### config.mk
export PLATFORM = asap7
export DESIGN_NAME = lifo_buffer_flat
export DESIGN_NICKNAME = d
export VERILOG_FILES = /design/src/rtl/lifo_buffer_pkg.sv /design/src/rtl/lifo_buffer_if.sv /design/src/rtl/lifo_buffer_ram.sv /design/src/rtl/lifo_buffer.sv /design/src/flat_wrapper.sv
export SDC_FILE = /design/constraint.sdc
export NUM_CORES = 1
export LEC_CHECK = 0
export BUFFER_PORTS_ARGS = -buffer_cell BUFx4_ASAP7_75t_R
export CAP_MARGIN = 40
export CELL_PAD_IN_SITES_DETAIL_PLACEMENT = 1
export CELL_PAD_IN_SITES_GLOBAL_PLACEMENT = 1
export CORE_ASPECT_RATIO = 2
export CORE_MARGIN = 2
export CORE_UTILIZATION = 25
export CORNER = BC
export CTS_CLUSTER_SIZE = 10
export DETAILED_ROUTE_END_ITERATION = 7
export GPL_ROUTABILITY_DRIVEN = 1
export HOLD_SLACK_MARGIN = 15.0
export PLACE_DENSITY = 0.58
export SKIP_LAST_GASP = 1
export SYNTH_ARGS = -nofsm -noshare
export SYNTH_HDL_FRONTEND = slang
export SYNTH_SLANG_ARGS = --single-unit
### constraint.sdc
# times in ps, capacitances in fF
create_clock -name clock -period 275 [get_ports clock]
set_input_delay 27.5 -clock clock [delete_from_list [all_inputs] [get_ports clock]]
set_output_delay 27.5 -clock clock [all_outputs]
set_load 2 [all_outputs]
### src/rtl/lifo_buffer_pkg.sv
// Shared types and helpers for the LIFO buffer: operation decode enum and count width.
// Optional error flags are enabled with the LIFO_BUFFER_ERR_EN macro.
package lifo_buffer_pkg;

  typedef enum logic [1:0] {
    OP_IDLE,
    OP_PUSH,
    OP_POP,
    OP_REPLACE
  } op_e;

  // Occupancy runs 0..depth inclusive, so one extra code point is needed.
  function automatic int count_width(input int depth);
    return $clog2(depth + 1);
  endfunction

endpackage

### src/rtl/lifo_buffer_if.sv
// Request/status bundle for lifo_buffer; master drives requests, slave reports state.
// overflow/underflow exist only when LIFO_BUFFER_ERR_EN is defined.
interface lifo_buffer_if #(
  parameter int p_width = 32,
  parameter int p_depth = 32
);
  import lifo_buffer_pkg::*;

  localparam int p_cw = count_width(p_depth);

  logic               clear;
  logic               wr_req;
  logic [p_width-1:0] wr_data;
  logic               rd_req;
  logic [p_width-1:0] rd_data;
  logic               full;
  logic               almost_full;
  logic               empty;
  logic               almost_empty;
  logic [p_cw-1:0]    count;
`ifdef LIFO_BUFFER_ERR_EN
  logic               overflow;
  logic               underflow;

  modport master (
    output clear, wr_req, wr_data, rd_req,
    input  rd_data, full, almost_full, empty, almost_empty, count, overflow, underflow
  );
  modport slave (
    input  clear, wr_req, wr_data, rd_req,
    output rd_data, full, almost_full, empty, almost_empty, count, overflow, underflow
  );
`else
  modport master (
    output clear, wr_req, wr_data, rd_req,
    input  rd_data, full, almost_full, empty, almost_empty, count
  );
  modport slave (
    input  clear, wr_req, wr_data, rd_req,
    output rd_data, full, almost_full, empty, almost_empty, count
  );
`endif

endinterface

### src/rtl/lifo_buffer_ram.sv
// Stack storage: one synchronous write port, one asynchronous read port.
// Contents are never reset; occupancy tracking lives in the parent.
module lifo_buffer_ram #(
  parameter int p_width = 32,
  parameter int p_depth = 32,
  parameter int p_aw    = $clog2(p_depth)
) (
  input  logic               clock,
  input  logic               i_we,
  input  logic [p_aw-1:0]    i_waddr,
  input  logic [p_width-1:0] i_wdata,
  input  logic [p_aw-1:0]    i_raddr,
  output logic [p_width-1:0] o_rdata
);

  logic [p_width-1:0] r_mem [p_depth];

  always_ff @(posedge clock) begin
    if (i_we) begin
      r_mem[i_waddr] <= i_wdata;
    end
  end

  assign o_rdata = r_mem[i_raddr];

endmodule

### src/rtl/lifo_buffer.sv
// Show-ahead LIFO stack with occupancy flags; pop reads the top with zero latency.
// Define LIFO_BUFFER_ERR_EN to add sticky overflow/underflow flags.
module lifo_buffer
  import lifo_buffer_pkg::*;
#(
  parameter int p_width     = 32,
  parameter int p_depth     = 32,
  parameter int p_af_thresh = 4,
  parameter int p_ae_thresh = 4
) (
  input  logic         clock,
  input  logic         reset_n,
  lifo_buffer_if.slave bus
);

  localparam int p_cw       = count_width(p_depth);
  localparam int p_aw       = $clog2(p_depth);
  localparam int c_af_level = p_depth - p_af_thresh;

  localparam logic [p_cw-1:0] c_one   = p_cw'(1);
  localparam logic [p_cw-1:0] c_depth = p_cw'(p_depth);

  logic [p_cw-1:0]    r_count;
  op_e                w_op;
  logic               w_full;
  logic               w_empty;
  logic               w_af;
  logic               w_ae;
  logic               w_we;
  logic [p_aw-1:0]    w_top_idx;
  logic [p_aw-1:0]    w_waddr;
  logic [p_aw-1:0]    w_raddr;
  logic [p_width-1:0] w_ram_rdata;

  assign w_full    = (r_count == c_depth);
  assign w_empty   = (r_count == '0);
  assign w_top_idx = p_aw'(r_count - c_one);

  // Thresholds outside the count range degenerate to constant flags.
  generate
    if (c_af_level <= 0) begin : g_af_const
      assign w_af = 1'b1;
    end else begin : g_af_cmp
      assign w_af = (r_count >= p_cw'(c_af_level));
    end
    if (p_ae_thresh >= p_depth) begin : g_ae_const
      assign w_ae = 1'b1;
    end else begin : g_ae_cmp
      assign w_ae = (r_count <= p_cw'(p_ae_thresh));
    end
  endgenerate

  // Push+pop on an empty stack degrades to a plain push.
  always_comb begin
    w_op = OP_IDLE;
    if (bus.wr_req && bus.rd_req) begin
      w_op = w_empty ? OP_PUSH : OP_REPLACE;
    end else if (bus.wr_req) begin
      if (!w_full) w_op = OP_PUSH;
    end else if (bus.rd_req) begin
      if (!w_empty) w_op = OP_POP;
    end
  end

  assign w_we    = reset_n && !bus.clear && ((w_op == OP_PUSH) || (w_op == OP_REPLACE));
  assign w_waddr = (w_op == OP_PUSH) ? p_aw'(r_count) : w_top_idx;
  assign w_raddr = w_empty ? '0 : w_top_idx;

  lifo_buffer_ram #(
    .p_width (p_width),
    .p_depth (p_depth),
    .p_aw    (p_aw)
  ) u_ram (
    .clock   (clock),
    .i_we    (w_we),
    .i_waddr (w_waddr),
    .i_wdata (bus.wr_data),
    .i_raddr (w_raddr),
    .o_rdata (w_ram_rdata)
  );

  always_ff @(posedge clock) begin
    if (!reset_n) begin
      r_count <= '0;
    end else if (bus.clear) begin
      r_count <= '0;
    end else begin
      case (w_op)
        OP_PUSH: r_count <= r_count + c_one;
        OP_POP:  r_count <= r_count - c_one;
        default: r_count <= r_count;
      endcase
    end
  end

`ifdef LIFO_BUFFER_ERR_EN
  logic r_overflow;
  logic r_underflow;
  logic w_ovf_evt;
  logic w_unf_evt;

  assign w_ovf_evt = bus.wr_req && !bus.rd_req && w_full;
  assign w_unf_evt = bus.rd_req && w_empty;

  always_ff @(posedge clock) begin
    if (!reset_n || bus.clear) begin
      r_overflow  <= 1'b0;
      r_underflow <= 1'b0;
    end else begin
      if (w_ovf_evt) r_overflow  <= 1'b1;
      if (w_unf_evt) r_underflow <= 1'b1;
    end
  end

  assign bus.overflow  = r_overflow;
  assign bus.underflow = r_underflow;
`endif

  assign bus.count        = r_count;
  assign bus.full         = w_full;
  assign bus.empty        = w_empty;
  assign bus.almost_full  = w_af;
  assign bus.almost_empty = w_ae;
  assign bus.rd_data      = w_empty ? '0 : w_ram_rdata;

endmodule

### src/flat_wrapper.sv
// flat-port wrapper written by rule: the top's interface ports become plain ports
module lifo_buffer_flat import lifo_buffer_pkg::*;
#(
  parameter int p_width     = 32,
  parameter int p_depth     = 32,
  parameter int p_af_thresh = 4,
  parameter int p_ae_thresh = 4
)
  (clock, reset_n, bus_clear, bus_wr_req, bus_wr_data, bus_rd_req, bus_rd_data, bus_full, bus_almost_full, bus_empty, bus_almost_empty, bus_count);
  lifo_buffer_if #(.p_width(p_width), .p_depth(p_depth)) bus_i ();
  input  logic clock;
  input  logic reset_n;
  input wire logic [$bits(bus_i.clear)-1:0] bus_clear;
  input wire logic [$bits(bus_i.wr_req)-1:0] bus_wr_req;
  input wire logic [$bits(bus_i.wr_data)-1:0] bus_wr_data;
  input wire logic [$bits(bus_i.rd_req)-1:0] bus_rd_req;
  output wire logic [$bits(bus_i.rd_data)-1:0] bus_rd_data;
  output wire logic [$bits(bus_i.full)-1:0] bus_full;
  output wire logic [$bits(bus_i.almost_full)-1:0] bus_almost_full;
  output wire logic [$bits(bus_i.empty)-1:0] bus_empty;
  output wire logic [$bits(bus_i.almost_empty)-1:0] bus_almost_empty;
  output wire logic [$bits(bus_i.count)-1:0] bus_count;
  assign bus_i.clear = bus_clear;
  assign bus_i.wr_req = bus_wr_req;
  assign bus_i.wr_data = bus_wr_data;
  assign bus_i.rd_req = bus_rd_req;
  assign bus_rd_data = bus_i.rd_data;
  assign bus_full = bus_i.full;
  assign bus_almost_full = bus_i.almost_full;
  assign bus_empty = bus_i.empty;
  assign bus_almost_empty = bus_i.almost_empty;
  assign bus_count = bus_i.count;
  lifo_buffer #(.p_width(p_width), .p_depth(p_depth), .p_af_thresh(p_af_thresh), .p_ae_thresh(p_ae_thresh)) u_core (.clock(clock), .reset_n(reset_n), .bus(bus_i));
endmodule
==> impl_metrics.py, run 1 <==
metrics = {
    "logic_synthesis": {
        "synth.distinct_cells": 45,
        "synth_top_area_cell": "DFFHQNx1",
        "synth.area.top_cells": "DFFHQNx1 (43%), OA21x2 (11%), AO21x1 (8.5%)",
        "synth_area_per_cell_sq_um": 0.135,
        "netlist_instances": 5165,
        "ys.flop_type": "DFFHQNx1",
        "synth_most_common_cell": "DFFHQNx1",
        "yosys_register_bits": 1030,
        "synthArstFlopShare": 0,
        "ys_warn_count": 1,
        "seq_area_frac_synth": 0.430,
        "synth.cells.most_frequent": "DFFHQNx1 (1030), OA21x2 (770), AO21x1 (679)",
        "syn-num-nets": 5202,
        "synth_top_cell_area_share": 0.430,
        "syn_area_sq_um": 699,
    },
    "cts": {
        "cts.sinks": 1030,
        "clock_path_buffers": 3,
        "cts_tree": "done",
        "clock_latency_ps": 92,
        "root_buffer": "BUFx16f",
        "cts_max_level": 3,
        "clk_pin_slew_ps": 11,
        "cts_buffers": 112,
    },
    "routing": {
        "m4WireLength_um": 1720,
        "drt_iter0_drc": 1150,
        "postRouteAntennaNets": 0,
        "wirelength_um": 29300,
        "vias_per_cell": 8.45,
        "drc_errors": 0,
        "drt-wirelength-per-cell_um": 4.40,
        "vias": 56300,
        "drtPass1Iterations": 4,
        "m3_length_um": 16800,
        "detail_route.wirelength.m2_um": 9060,
    },
    "critical_path": {
        "cp_data_required_time_ps": 248,
        "critical_path_class": "reg -> out",
        "arrival_ps": 387,
        "critical_path.max_fanout": 7,
        "start_kind": "flip-flop",
        "endpoint_kind": "output port",
    },
    "layout": {
        "fillCellCount": 14000,
        "n_antenna_cell": 0,
        "synthToLayoutAreaGrowth_pct": 27.5,
        "finalInstanceArea_sq_um": 891,
        "final_cells": 6660,
        "drive_gt1_frac": 0.487,
        "fin_nets": 5992,
        "utilization": 0.320,
    },
    "die": {
        "design.core.area_sq_um": 2780,
        "die_area_sq_um": 3260,
        "start_util": 0.251,
        "dieHeight_um": 78.8,
        "rows": 276,
        "die_x_um": 41.4,
        "ioPinCount": 79,
    },
    "pwr": {
        "switching_share": 0.247,
        "irDropWorstVdd_mv": 14.3,
        "clockPowerShare": 0.401,
        "power.density_nw_per_um2": 22700,
        "combPwrFrac": 0.213,
        "seq_power_share": 0.387,
        "p_sw_mw": 5.00,
        "total_power_mw": 20.2,
        "leakagePower_nw": 751,
        "internal-power_mw": 15.2,
    },
    "timing": {
        "finalMaxSlewViolations": 0,
        "clock_skew_ps": 14.3,
        "tns_ps": -99761,
        "worstMarginPinSlew_ps": 158,
        "timing.final.crit_share": 1.51,
        "setup_violations": 1067,
        "max_slew_margin": 0.506,
        "holdWs_ps": 27.8,
        "layout_setup_ws_ps": -140,
        "fmax_mhz": 2410,
        "fin_crit_ps": 415,
        "hold_viol": 0,
        "rsz0062_at_grt": "yes",
    },
    "global_route": {
        "first_global_vias": 49200,
        "grt_usage": 0.100,
        "grt_max_degree": 33,
        "grt_pass1_wl_um": 37700,
        "gr-total-overflow": 0,
    },
    "placement": {
        "gp_congestion": 0.628,
        "portBuffers": 78,
        "dp.final_hpwl_um": 20600,
        "pre_cts_ws_ps": -57.5,
        "dpl.cell_count": 6141,
        "placed_area_sq_um": 771,
    },
    "job": {
        "maxCapViolCount": 0,
    },
    "status": {
        "outcome": "complete, but fails checks",
        "violations": "negative setup slack",
    },
    "hold_path": {
        "hold_path_class": "in -> reg",
    },
}
sequential cells by signal (all words and copies together), names as in the netlist:
register and flops:
u_core.bus.count 6, u_core.u_ram.r_mem 1024
worst paths after layout:
path                                                 start                          to  slack, ps  cells after the start
worst min register to register  u_core.u_ram.r_mem[20][23]  u_core.u_ram.r_mem[20][23]         35                      1
worst max register to register         u_core.bus.count[2]  u_core.u_ram.r_mem[31][31]       -122                     17
worst min-delay path                       bus_wr_data[23]  u_core.u_ram.r_mem[26][23]         28                      6
worst max-delay path                   u_core.bus.count[1]             bus_rd_data[30]       -140                     11
routing by layer:
layer	up-vias	global-route usage
M1	19500	-
M2	33400	0.181
M3	2852	0.246
M4	565	0.0139
M5	8	0.0359
M6	4	0
M7	-	0
worst max-delay path: stages (launching register included):
cell      delay, ps
DFFHQNx2         54
BUFx6f           23
AND2x4           19
XNOR2x2          33
BUFx6f           20
BUFx12f          17
AO21x1           17
AO22x2           21
AO32x1           22
OA21x2           19
AOI221x1         19
BUFx5            23
power groups by stage:
stage / Sequential (mW) / Combinational (mW) / Clock, mW
after floorplan: 7.85 / 3.04 / 0
after global placement: 7.95 / 3.92 / 0
after detailed placement: 7.95 / 3.94 / 0
after CTS: 7.78 / 4.16 / 8.18
after global routing: 7.85 / 4.43 / 8.31
final: 7.81 / 4.30 / 8.10
logic make-up after synthesis:
group	synth area share
and+or+nand+nor	0.188
buffers and inverters	0.0717
DFF	0.430
AOI/OAI and AO/OA	0.309
xor gates and xnor gates	0.00207
layout make-up:
| cell class | count | area, sq um | area share |
|---|---|---|---|
| clock buffer | 123 | 50.0 | 0.0562 |
| clock inverter | 5 | 1.66 | 0.00187 |
| inverter | 76 | 3.54 | 0.00398 |
| multi-input combinational | 3519 | 365 | 0.409 |
| sequential | 1030 | 300 | 0.337 |
| tap | 691 | 20.1 | 0.0226 |
| timing repair buffer | 1216 | 151 | 0.169 |
repair_timing:
item,CTS,global route
endpoints found under the hold margin,1030,0
gates cloned,16,33
resized for setup,212,394
pin swaps,58,97
setup buffers,101,112
endpoints found under the setup margin,1061,1064
hold buffers,144,0
cell usage in the layout (no fill, tap or decap), types with 67 or more instances in the layout:
master,netlist,final
AO21x1,679,673
OA211x2,111,111
BUFx4,0,75
AO221x1,67,67
INVx1,74,69
NAND2x2,0,190
BUFx6f,29,357
BUFx3,84,473
BUFx12f,18,135
NAND2x1,669,479
NOR2x1,395,363
DFFHQNx1,1030,1025
OR3x1,79,71
OA21x2,770,770
OA22x2,96,96
OR2x2,77,72
BUFx2,403,156
AND2x2,129,121
BUFx24,0,112
(Power assumes the default switching activity.)
==> run 2, diff against run 1 <==
--- a/config.mk
+++ b/config.mk
@@ -12,3 +12,2 @@
 export CORE_ASPECT_RATIO = 2
-export CORE_MARGIN = 2
 export CORE_UTILIZATION = 25
@@ -24 +23,2 @@
 export SYNTH_SLANG_ARGS = --single-unit
+export TNS_END_PERCENT = 10
==> constraint.sdc (replaced) <==
# times in ps, capacitances in fF
create_clock -name clock -period 275 [get_ports clock]
set_input_delay 55 -clock clock [delete_from_list [all_inputs] [get_ports clock]]
set_output_delay 55 -clock clock [all_outputs]
set_load 2 [all_outputs]
==> run 2 against run 1 <==
Compared with the run above: the flow still finishes with violations (negative setup slack); fmax decreased by 3.0%; sequential share of layout area up 1.4 points; sequential power shrank 0.5%; total power fell by 0.66%; flip-flop and latch count stayed put; critical path type unchanged.
==> impl_metrics.py, run 2 (synthesized netlist as in run 1, its figures left out) <==
metrics = {
    "global_route": {
        "grt_max_degree": 33,
        "first_global_vias": 48500,
        "gr-total-overflow": 0,
        "grt_usage": 0.104,
        "grt_pass1_wl_um": 36400,
    },
    "pwr": {
        "total_power_mw": 20.1,
        "power.density_nw_per_um2": 23500,
        "leakagePower_nw": 689,
        "irDropWorstVdd_mv": 12.9,
    },
    "job": {
        "maxCapViolCount": 0,
    },
    "routing": {
        "drt_iter0_drc": 976,
        "drt-wirelength-per-cell_um": 4.26,
        "drtPass1Iterations": 4,
        "postRouteAntennaNets": 0,
        "vias": 54900,
        "drc_errors": 0,
        "vias_per_cell": 8.46,
        "wirelength_um": 27600,
    },
    "status": {
        "violations": "negative setup slack",
        "outcome": "complete, but fails checks",
    },
    "critical_path": {
        "critical_path.max_fanout": 8,
        "critical_path_class": "reg -> out",
        "cp_data_required_time_ps": 220,
        "start_kind": "flip-flop",
        "arrival_ps": 372,
        "endpoint_kind": "output port",
    },
    "cts": {
        "cts_tree": "done",
        "clock_latency_ps": 89,
        "cts_max_level": 3,
        "cts_buffers": 112,
        "clock_path_buffers": 3,
        "root_buffer": "BUFx16f",
        "cts.sinks": 1030,
        "clk_pin_slew_ps": 10,
    },
    "die": {
        "die_x_um": 39.4,
        "rows": 276,
        "dieHeight_um": 76.8,
        "design.core.area_sq_um": 2780,
        "start_util": 0.251,
        "ioPinCount": 79,
        "die_area_sq_um": 3020,
    },
    "hold_path": {
        "hold_path_class": "reg -> reg",
    },
    "timing": {
        "timing.final.crit_share": 1.55,
        "layout_setup_ws_ps": -152,
        "fmax_mhz": 2340,
        "max_slew_margin": 0.538,
        "rsz0062_at_grt": "yes",
        "finalMaxSlewViolations": 0,
        "fin_crit_ps": 427,
        "tns_ps": -57288,
        "setup_violations": 1065,
        "clock_skew_ps": 11.8,
        "worstMarginPinSlew_ps": 148,
        "hold_viol": 0,
    },
    "placement": {
        "gp_congestion": 0.606,
        "portBuffers": 78,
        "placed_area_sq_um": 758,
        "dpl.cell_count": 6062,
        "dp.final_hpwl_um": 19400,
    },
    "layout": {
        "synthToLayoutAreaGrowth_pct": 22.5,
        "fillCellCount": 14100,
        "final_cells": 6484,
        "regArea_sq_um": 300,
        "largest_register_ff_count": 1024,
        "regMostFlops": "u_core.u_ram.r_mem",
        "finalInstanceArea_sq_um": 856,
        "multi_input_area_sq_um": 357,
        "n_antenna_cell": 0,
        "layout_commonest_cell": "DFFHQNx1",
        "drive_gt1_frac": 0.450,
        "final_cell_mix": "DFFHQNx1 (1025), OA21x2 (770), AO21x1 (674)",
        "fin_nets": 5817,
    },
}
run 2: cell count changes in the layout (fill, tap and decap cells not counted), sizes merged:
| cell | previous run | this run |
|---|---|---|
| BUF | 1339 | 1160 |
| CKINVDC | 3 | 6 |
| AND2 | 129 | 130 |
| AND4 | 33 | 32 |
| NAND2 | 669 | 670 |
| XNOR2 | 11 | 10 |
run 2: area by class of cell:
class	count	share of cell area
Clock buffer	120	0.0578
Inverter	76	0.00416
Timing Repair Buffer	1040	0.142
Sequential cell	1030	0.351
Multi-Input combinational cell	3519	0.417
Clock inverter	7	0.00378
Tap cell	691	0.0235
Timing Repair inverter	1	0.0000681
run 2: through the flow:
step                       util  setup slack [ps]  hold WS, ps
after floorplan               -             -17.9         33.1
after global placement    0.273             -72.2         34.4
after detailed placement  0.273             -73.4         34.6
after CTS                 0.302              -182         15.0
after global routing      0.308              -166         31.1
final                     0.308              -152         35.0
run 2: report_power, final:
| group | total, mW | leakage, nW | internal [mW] | switching (mW) |
|---|---|---|---|---|
| logic | 4.14 | 501 | 2.39 | 1.75 |
| registers | 7.77 | 135 | 7.12 | 0.654 |
| clock network | 8.17 | 53.4 | 5.59 | 2.57 |
run 2: worst paths after layout:
| kind | start | end | slack [ps] | cells after the start |
|---|---|---|---|---|
| worst min register to register | u_core.u_ram.r_mem[20][23] | u_core.u_ram.r_mem[20][23] | 35 | 1 |
| worst max-delay path | u_core.bus.count[1] | bus_rd_data[21] | -152 | 9 |
| worst min-delay path | u_core.u_ram.r_mem[20][23] | u_core.u_ram.r_mem[20][23] | 35 | 1 |
| worst max register to register | u_core.bus.count[2] | u_core.u_ram.r_mem[30][30] | -76 | 12 |
run 2: worst max-delay path, stage by stage, from the launching register on:
cell and delay [ps]:
DFFHQNx2 53, BUFx6f 21, AOI21x1 10, AO21x2 26, BUFx6f 19, OA211x2 32
OR5x1 35, AO33x2 30, OA211x2 31, BUFx6f 15
run 2: repair_timing:
| action | CTS | global route |
|---|---|---|
| endpoints found under the hold margin | 1028 | 0 |
| setup buffers | 90 | 52 |
| hold buffers | 124 | 0 |
| gates resized for setup | 181 | 218 |
| pin swaps | 67 | 88 |
| endpoints found under the setup margin | 1066 | 1065 |
| cloned | 17 | 20 |
run 2: metal layers:
layer / track usage / wire length, um
M2: 0.195 / 9030
M3: 0.252 / 15700
M4: 0.0159 / 1660
M5: 0.0321 / 1260
M6: 0 / 1
M7: 0 / 5
